## src/rtl/dmem_req_queue.sv

```systemverilog
// dmem_req_queue
// Data-memory front end between the core's M/W stages and the data cache.
// Loads and stores go into a program-ordered request FIFO, and the cache
// only ever sees the FIFO head. Outstanding loads are tracked by a bounded
// counter, so the core stalls only when the FIFO is full or too many loads
// are waiting for data.
//
// Build option: define DMEM_RSP_CHK_EN to build a sticky response-protocol
// error flag on rsp_err. Without the macro, rsp_err is tied to 0 and no
// check logic is built.
module dmem_req_queue #(
    parameter int ADDR_W      = 21,
    parameter int REQ_DEPTH   = 4,
    parameter int MAX_PENDING = 4
) (
    input  logic                             clk,
    input  logic                             reset,
    input  logic                             Lw,
    input  logic                             MemWrite,
    input  logic [3:0]                       ByteEn,
    input  logic [31:0]                      DataAdr,
    input  logic [31:0]                      WriteData,
    output logic [31:0]                      read_data,
    output logic                             wb_valid,
    output logic                             stall_m,
    output logic                             stall_w,
    output logic [$clog2(MAX_PENDING+1)-1:0] pending_cnt,
    output logic [ADDR_W-1:0]                cache_req_addr,
    output logic [31:0]                      cache_req_data,
    output logic [3:0]                       cache_req_be,
    output logic                             cache_req_wr,
    output logic                             cache_req_valid,
    input  logic                             cache_req_ready,
    input  logic [31:0]                      cache_rsp_data,
    input  logic                             cache_rsp_valid,
    output logic                             rsp_err
);

    localparam int PTR_W = $clog2(REQ_DEPTH);
    localparam int CNT_W = $clog2(MAX_PENDING + 1);

    localparam logic [PTR_W:0]   PTR_ONE = {{PTR_W{1'b0}}, 1'b1};
    localparam logic [CNT_W-1:0] CNT_ONE = {{(CNT_W-1){1'b0}}, 1'b1};
    localparam logic [CNT_W-1:0] CNT_MAX = CNT_W'(MAX_PENDING);

    // FIFO storage, one field array per request component
    logic [ADDR_W-1:0]    addr_mem [REQ_DEPTH];
    logic [31:0]          data_mem [REQ_DEPTH];
    logic [3:0]           be_mem   [REQ_DEPTH];
    logic [REQ_DEPTH-1:0] read_mem;

    // Pointers carry one extra wrap bit so that full and empty can be told apart
    logic [PTR_W:0]   wr_ptr;
    logic [PTR_W:0]   rd_ptr;
    logic [PTR_W-1:0] wr_idx;
    logic [PTR_W-1:0] rd_idx;

    logic full;
    logic empty;
    logic active;
    logic is_load;
    logic at_cap;
    logic push;
    logic pop;
    logic load_push;

    logic [ADDR_W-1:0] push_addr;
    logic [3:0]        push_be;

    // The byte-offset bits and the bits above the word address never reach
    // the cache; the reduction keeps the whole address bus visibly consumed.
    logic unused_adr;
    assign unused_adr = ^DataAdr;

    assign wr_idx = wr_ptr[PTR_W-1:0];
    assign rd_idx = rd_ptr[PTR_W-1:0];

    // Full when the indices match but the wrap bits differ; empty when the
    // pointers are identical
    assign full  = (wr_idx == rd_idx) && (wr_ptr[PTR_W] != rd_ptr[PTR_W]);
    assign empty = (wr_ptr == rd_ptr);

    // A store takes precedence when both request strobes are raised
    assign active  = Lw | MemWrite;
    assign is_load = Lw & ~MemWrite;
    assign at_cap  = (pending_cnt == CNT_MAX);

    // Full is taken from the current state, so a same-cycle pop never frees
    // a slot for a push
    assign stall_m   = active & (full | (is_load & at_cap));
    assign push      = active & ~stall_m;
    assign pop       = ~empty & cache_req_ready;
    assign load_push = push & is_load;

    // Loads always request the full word
    assign push_addr = DataAdr[ADDR_W+1:2];
    assign push_be   = is_load ? 4'hF : ByteEn;

    // Responses pass straight through to the write-back stage
    assign read_data = cache_rsp_data;
    assign wb_valid  = cache_rsp_valid;
    assign stall_w   = (pending_cnt != '0) & ~cache_rsp_valid;

    assign cache_req_valid = ~empty;

    // Capture the accepted request into the slot at the write pointer
    always_ff @(posedge clk) begin
        if (push) begin
            addr_mem[wr_idx] <= push_addr;
            data_mem[wr_idx] <= WriteData;
            be_mem[wr_idx]   <= push_be;
            read_mem[wr_idx] <= is_load;
        end
    end

    // Advance the write and read pointers on push and pop; reset flushes
    always_ff @(posedge clk or posedge reset) begin
        if (reset) begin
            wr_ptr <= '0;
            rd_ptr <= '0;
        end else begin
            if (push) begin
                wr_ptr <= wr_ptr + PTR_ONE;
            end
            if (pop) begin
                rd_ptr <= rd_ptr + PTR_ONE;
            end
        end
    end

    // Count accepted loads still waiting for data; a response with nothing
    // outstanding leaves the counter at zero
    always_ff @(posedge clk or posedge reset) begin
        if (reset) begin
            pending_cnt <= '0;
        end else if (load_push && !cache_rsp_valid) begin
            pending_cnt <= pending_cnt + CNT_ONE;
        end else if (!load_push && cache_rsp_valid && (pending_cnt != '0)) begin
            pending_cnt <= pending_cnt - CNT_ONE;
        end
    end

    // Present the FIFO head to the cache, forcing zeros while empty
    always_comb begin
        cache_req_addr = '0;
        cache_req_data = '0;
        cache_req_be   = '0;
        cache_req_wr   = 1'b0;
        if (!empty) begin
            cache_req_addr = addr_mem[rd_idx];
            cache_req_data = data_mem[rd_idx];
            cache_req_be   = be_mem[rd_idx];
            cache_req_wr   = read_mem[rd_idx];
        end
    end

`ifdef DMEM_RSP_CHK_EN
    logic err_q;

    // Sticky flag: a response with no load outstanding, or a load accepted
    // at the pending cap with no response to offset it; only reset clears it
    always_ff @(posedge clk or posedge reset) begin
        if (reset) begin
            err_q <= 1'b0;
        end else if ((cache_rsp_valid && (pending_cnt == '0)) ||
                     (load_push && at_cap && !cache_rsp_valid)) begin
            err_q <= 1'b1;
        end
    end

    assign rsp_err = err_q;
`else
    assign rsp_err = 1'b0;
`endif

endmodule

```

## config.mk

```make
export PLATFORM = ihp-sg13g2
export DESIGN_NAME = dmem_req_queue
export DESIGN_NICKNAME = d
export VERILOG_FILES = /design/src/rtl/dmem_req_queue.sv
export SDC_FILE = /design/constraint.sdc
export NUM_CORES = 1
export LEC_CHECK = 0
export BUFFER_PORTS_ARGS = -buffer_cell sg13g2_buf_1
export CAP_MARGIN = 0
export CORE_MARGIN = 18
export CORE_UTILIZATION = 35
export DETAILED_ROUTE_END_ITERATION = 8
export GPL_ROUTABILITY_DRIVEN = 1
export HOLD_SLACK_MARGIN = 0.12
export MAX_ROUTING_LAYER = Metal4
export SETUP_SLACK_MARGIN = 0.3
export SLEW_MARGIN = 10
export SYNTH_ARGS = -nofsm -noshare
export SYNTH_HDL_FRONTEND = slang
export SYNTH_SLANG_ARGS = --single-unit
```

## constraint.sdc

```tcl
create_clock -name clk -period 3.53 [get_ports clk]
set_input_delay 0.706 -clock clk [delete_from_list [all_inputs] [get_ports clk]]
set_output_delay 0.706 -clock clk [all_outputs]
set_load 0.03 [all_outputs]
```

-- Word-level counts from Yosys, hierarchy flattened
Memories as Yosys holds them, arrays and structs flattened.
Cells that the tools add are included.
Widths: inputs -> output; s select.
- memories: 3
- word-level logic and storage cells: 54
- register bits after elaboration: 13
- output and inout port bits: 98
- bits in writable memories: 228
- memories (name ; depth ; width ; read ports ; clocked after Yosys merged registers in ; write ports ; line ; source):
    data_mem ; 4 ; 32 ; 1 ; 0 ; 1 ; 48 ; logic [31:0] data_mem [REQ_DEPTH];
    addr_mem ; 4 ; 21 ; 1 ; 0 ; 1 ; 47 ; logic [ADDR_W-1:0] addr_mem [REQ_DEPTH];
    be_mem ; 4 ; 4 ; 1 ; 0 ; 1 ; 49 ; logic [3:0] be_mem [REQ_DEPTH];
- reduce and logical (&&, ||, !) cells: 9
- muxes and demuxes: 14
- eq/ne operators: 4
- order comparisons: 3
- bitwise logic cells: 13
- add/subtract/negate cells: 4
- operators with widths (kind ; count):
    $mux 32 ; 1
    $mux 21 ; 1
    $add 3x1->3 const B ; 3
    $mux 4 ; 2
    $and 1x1->1 ; 7
    $lt 2x3->1 const B ; 2
    $mux 3 ; 2
    $logic_and 1x1->1 ; 5
    $mux 1 ; 5
    $bwmux 4 ; 1
    $not 1->1 ; 4
    $eq 3x3->1 ; 1
    $eq 3x3->1 const B ; 1
    $reduce_bool 3->1 ; 1
    $sub 3x1->3 const B ; 1
    $bmux 1 s2 ; 1
    $demux 1 s2 ; 1
    $eq 2x2->1 ; 1
    $ge 2x1->1 const B ; 1
    $logic_not 1->1 ; 2
    $or 1x1->1 ; 2
    $reduce_bool 2->1 ; 1
    $ne 1x1->1 ; 1

-- Longest topological paths before layout
- depth after elaboration: 13
- depth in mapped cells: 10
- gate-level depth less buffers: 5

-- Worst setup path after synthesis
OpenSTA, ideal clock, no wires.
- path type: input-to-output
- start: input cache_rsp_valid
- end: output stall_w
- required time: 2824 ps
- path buffers: 1
- stages on the path: 2
- arrival time: 1064 ps
- slack: 1760 ps
- cells stage by stage: buf_1 a21oi_1
- word-level cells in the longest chain between the ends: 2
- RTL lines (item ; line ; source):
    start, declared ; 35 ; input logic cache_rsp_valid,
    $not 1->1 ; 102 ; assign stall_w = (pending_cnt != '0) & ~cache_rsp_valid;
    $and 1x1->1 ; 102 ;
    end, declared ; 26 ; output logic stall_w,
Every way passes these cells.

-- Worst setup path in the final report
- start: register rd_ptr[0]
- end: output cache_req_data[19]
- word-level cells in the longest chain between the ends: 2
- elaborated cells on any way between the ends: 3
- RTL lines (item ; line ; source):
    start, declared ; 54 ; logic [PTR_W:0] rd_ptr;
    start signal, assigned ; 126 ; rd_ptr <= rd_ptr + PTR_ONE;
    $mem_v2 4x32 or $eq 3x3->1 (tied branches) ; - ;
    $mux 32 * ; 149 ; if (!empty) begin
    end, declared ; 29 ; output logic [31:0] cache_req_data,
Mark *: on every way between the ends. The rest lies on a longest branch, timed or not.

==> results.sh <==
export IMPL_status="complete, no violations"
export IMPL_reg2reg_slack_ns=1.40
export IMPL_critPathLaunchType="register"
export IMPL_dr_total_vias=6206
export IMPL_io_buffers=127
export IMPL_worstPathArrival_ns=1.99
export IMPL_drc=0
export IMPL_relSlewSlack=0.783
export IMPL_hold_viol=0
export IMPL_htree_num_levels=3
export IMPL_std_cell_rows=64
export IMPL_synth_ff_type="dfrbpq_1"
export IMPL_avgSynthCellArea_um2=27.6
export IMPL_grt_overflow=0
export IMPL_cts_resized=0
export IMPL_cts_root_buf="buf_8"
export IMPL_final_seq_area_um2=11800
export IMPL_cts_buffers=40
export IMPL_rsz0062_at_grt="no"
export IMPL_holdBufCountCts=0
export IMPL_wl_per_cell_um=30.3
export IMPL_drive_gt1_frac=0.0463
export IMPL_firstDrtPassIters=4
export IMPL_syn2layout_area_growth_pct=17.0
export IMPL_tns_ns=0
export IMPL_gr_usage_all_layers=0.0794
export IMPL_stdcell_count=1122
export IMPL_clk_latency_ns=0.29
export IMPL_drt_total_wl_um=34000
export IMPL_num_antenna_cells=0
export IMPL_postCtsSetupRepairBufs=0
export IMPL_end_kind="primary output"
export IMPL_cp_cell_sequence="buf_1 > buf_1 > mux4_1 > and2_1 > buf_1"
export IMPL_core_area_um2=58800
export IMPL_cp_max_fo=8
export IMPL_crit_top_cell="buf_1"
export IMPL_maxSlewViolCount=0
export IMPL_gp_congestion=0.625
export IMPL_nFillCells=3435
export IMPL_critPathBufInv=3
export IMPL_clkTransAtPathRegs_ns=0.02
export IMPL_hp_class="reg2reg"
export IMPL_start_util=0.352
export IMPL_syn_inst=749
export IMPL_maxCapViolCount=0
export IMPL_critPathKind="reg2out"
export IMPL_period_minus_slack_ns=2.70
export IMPL_post_drt_via_cell_ratio=5.53
export IMPL_multi_input_area_um2=7540
export IMPL_first_iter_violations=163
export IMPL_cts_sinks=241
export IMPL_grt_max_degree=9
export IMPL_io_pins=204
export IMPL_die_y_um=279
export IMPL_grt_pass1_wl_um=51500
export IMPL_place_hpwl_um=25600
export IMPL_grt_pass1_vias=7150
export IMPL_ant_nets=0
export IMPL_finalNetCount=1227
export IMPL_yosys_cell_types_count=29
export IMPL_clockBufferDepth=3
export IMPL_syn_cell_area_um2=20700
export IMPL_finalCritPeriodShare=0.764
export IMPL_crit_required_ns=2.82
export IMPL_critPathTopFamily="buffers and inverters"
export IMPL_ys_seq_elements=241
export IMPL_place_inst=1079
export IMPL_utilization=0.412
export IMPL_timing_fmax_ghz=0.371
export IMPL_clock_skew_ns=0.00824
export IMPL_worst_slew_pin_slew_ns=0.544
export IMPL_die_area_um2=78000
export IMPL_antenna_found_initial=0
export IMPL_drv_fanout=0
export IMPL_cts_tree="done"
export IMPL_fp_dieW_um=279
export IMPL_critPathSlowestCell="buf_1"
export IMPL_holdWs_ns=0.309
export IMPL_tap_cell_count=0
export IMPL_ys_seq_area_frac=0.570
export IMPL_cp_slowest_stage_delay_ns=0.43
export IMPL_yosys_warnings=1
export IMPL_finalSetupViolCount=0
-- stage by stage --
step	setup slack (ns)	area [um^2]
after floorplan	1.76	22400
after global placement	1.02	22500
after detailed placement	0.993	22500
after CTS	0.730	24200
after global routing	0.578	24200
final	0.832	24200
-- cell usage after synthesis (3+ instances only) --
cell type	count	share of area
mux4_1	58	0.11
xor2_1	4	0.0028
a22oi_1	3	0.0016
or2_1	5	0.0022
buf_1	63	0.022
xnor2_1	8	0.0056
a21oi_1	7	0.0031
nand2_1	3	0.0011
buf_2	3	0.0013
mux2_1	231	0.20
buf_4	8	0.0056
dfrbpq_1	241	0.57
nand3_1	4	0.0018
nor2_1	7	0.0025
and2_1	59	0.026
buf_8	15	0.017
inv_1	5	0.0013
buf_16	8	0.018
-- kinds of logic (layout without fill, tap and decap cells) --
family / after synthesis / after routing / synth area share
other: 2 / 233 / 0.000701
muxes: 289 / 289 / 0.309
AOI/OAI and AO/OA: 15 / 15 / 0.00744
DFF: 241 / 241 / 0.570
buffers and inverters: 102 / 244 / 0.0649
and+or+nand+nor: 88 / 88 / 0.0390
xor gates and xnor gates: 12 / 12 / 0.00841
-- path summary, 6_finish.rpt --
check                                      start                          to  depth (start not counted)
max                        rd_ptr[0]$_DFFE_PP0P_          cache_req_data[19]                          5
min                        rd_ptr[2]$_DFFE_PP0P_       rd_ptr[2]$_DFFE_PP0P_                          1
max reg2reg                rd_ptr[0]$_DFFE_PP0P_   addr_mem[1][10]$_DFFE_PP_                          7
min reg2reg                rd_ptr[2]$_DFFE_PP0P_       rd_ptr[2]$_DFFE_PP0P_                          1
max in group asynchronous                  reset       wr_ptr[1]$_DFFE_PP0P_                          3
min in group asynchronous                  reset  pending_cnt[0]$_DFFE_PP0P_                          2
-- cells in the final DEF (no fill, tap or decap), drive strengths merged, types with 3 or more instances in the layout --
cell / Yosys / final
xor2: 4 / 4
nor2: 7 / 7
a21oi: 7 / 7
inv: 5 / 6
mux4: 58 / 58
tiehi: 1 / 232
nand2: 3 / 3
dfrbpq: 241 / 241
xnor2: 8 / 8
a22oi: 3 / 3
mux2: 231 / 231
nand3: 4 / 4
buf: 97 / 238
and2: 59 / 59
or2: 5 / 5
-- sequential cells by signal, indices dropped and copies added (netlist names) --
name         cells
data_mem       128
addr_mem        84
read_mem         4
rd_ptr           3
pending_cnt      3
be_mem          16
wr_ptr           3
-- worst register-to-register path, stage delays in order, from the launching register on --
cell	delay (ns)
dfrbpq_1	0.33
xor2_1	0.20
nor2_1	0.08
a22oi_1	0.21
nand3b_1	0.52
buf_1	0.30
buf_2	0.21
mux2_1	0.16
-- final cells by class --
| type | count | share of cell area |
|---|---|---|
| Clock buffer | 42 | 0.0706 |
| Clock inverter | 1 | 0.000225 |
| Inverter | 5 | 0.00112 |
| Multi-Input combinational cell | 404 | 0.311 |
| Sequential cell | 241 | 0.488 |
| Tie cell | 233 | 0.0698 |
| Timing Repair Buffer | 196 | 0.0595 |
-- metal layers --
metal,share of wire,GRT usage,up-vias,wire (um)
Metal5,0,-,-,0
Metal4,0.0018,0.0000555,0,62
Metal3,0.47,0.0984,10,15800
Metal2,0.53,0.135,2766,18100
Metal1,-,-,3430,-
Power is not shown: default switching activity piles up to over one toggle a cycle in this logic, so the estimate is an artifact.
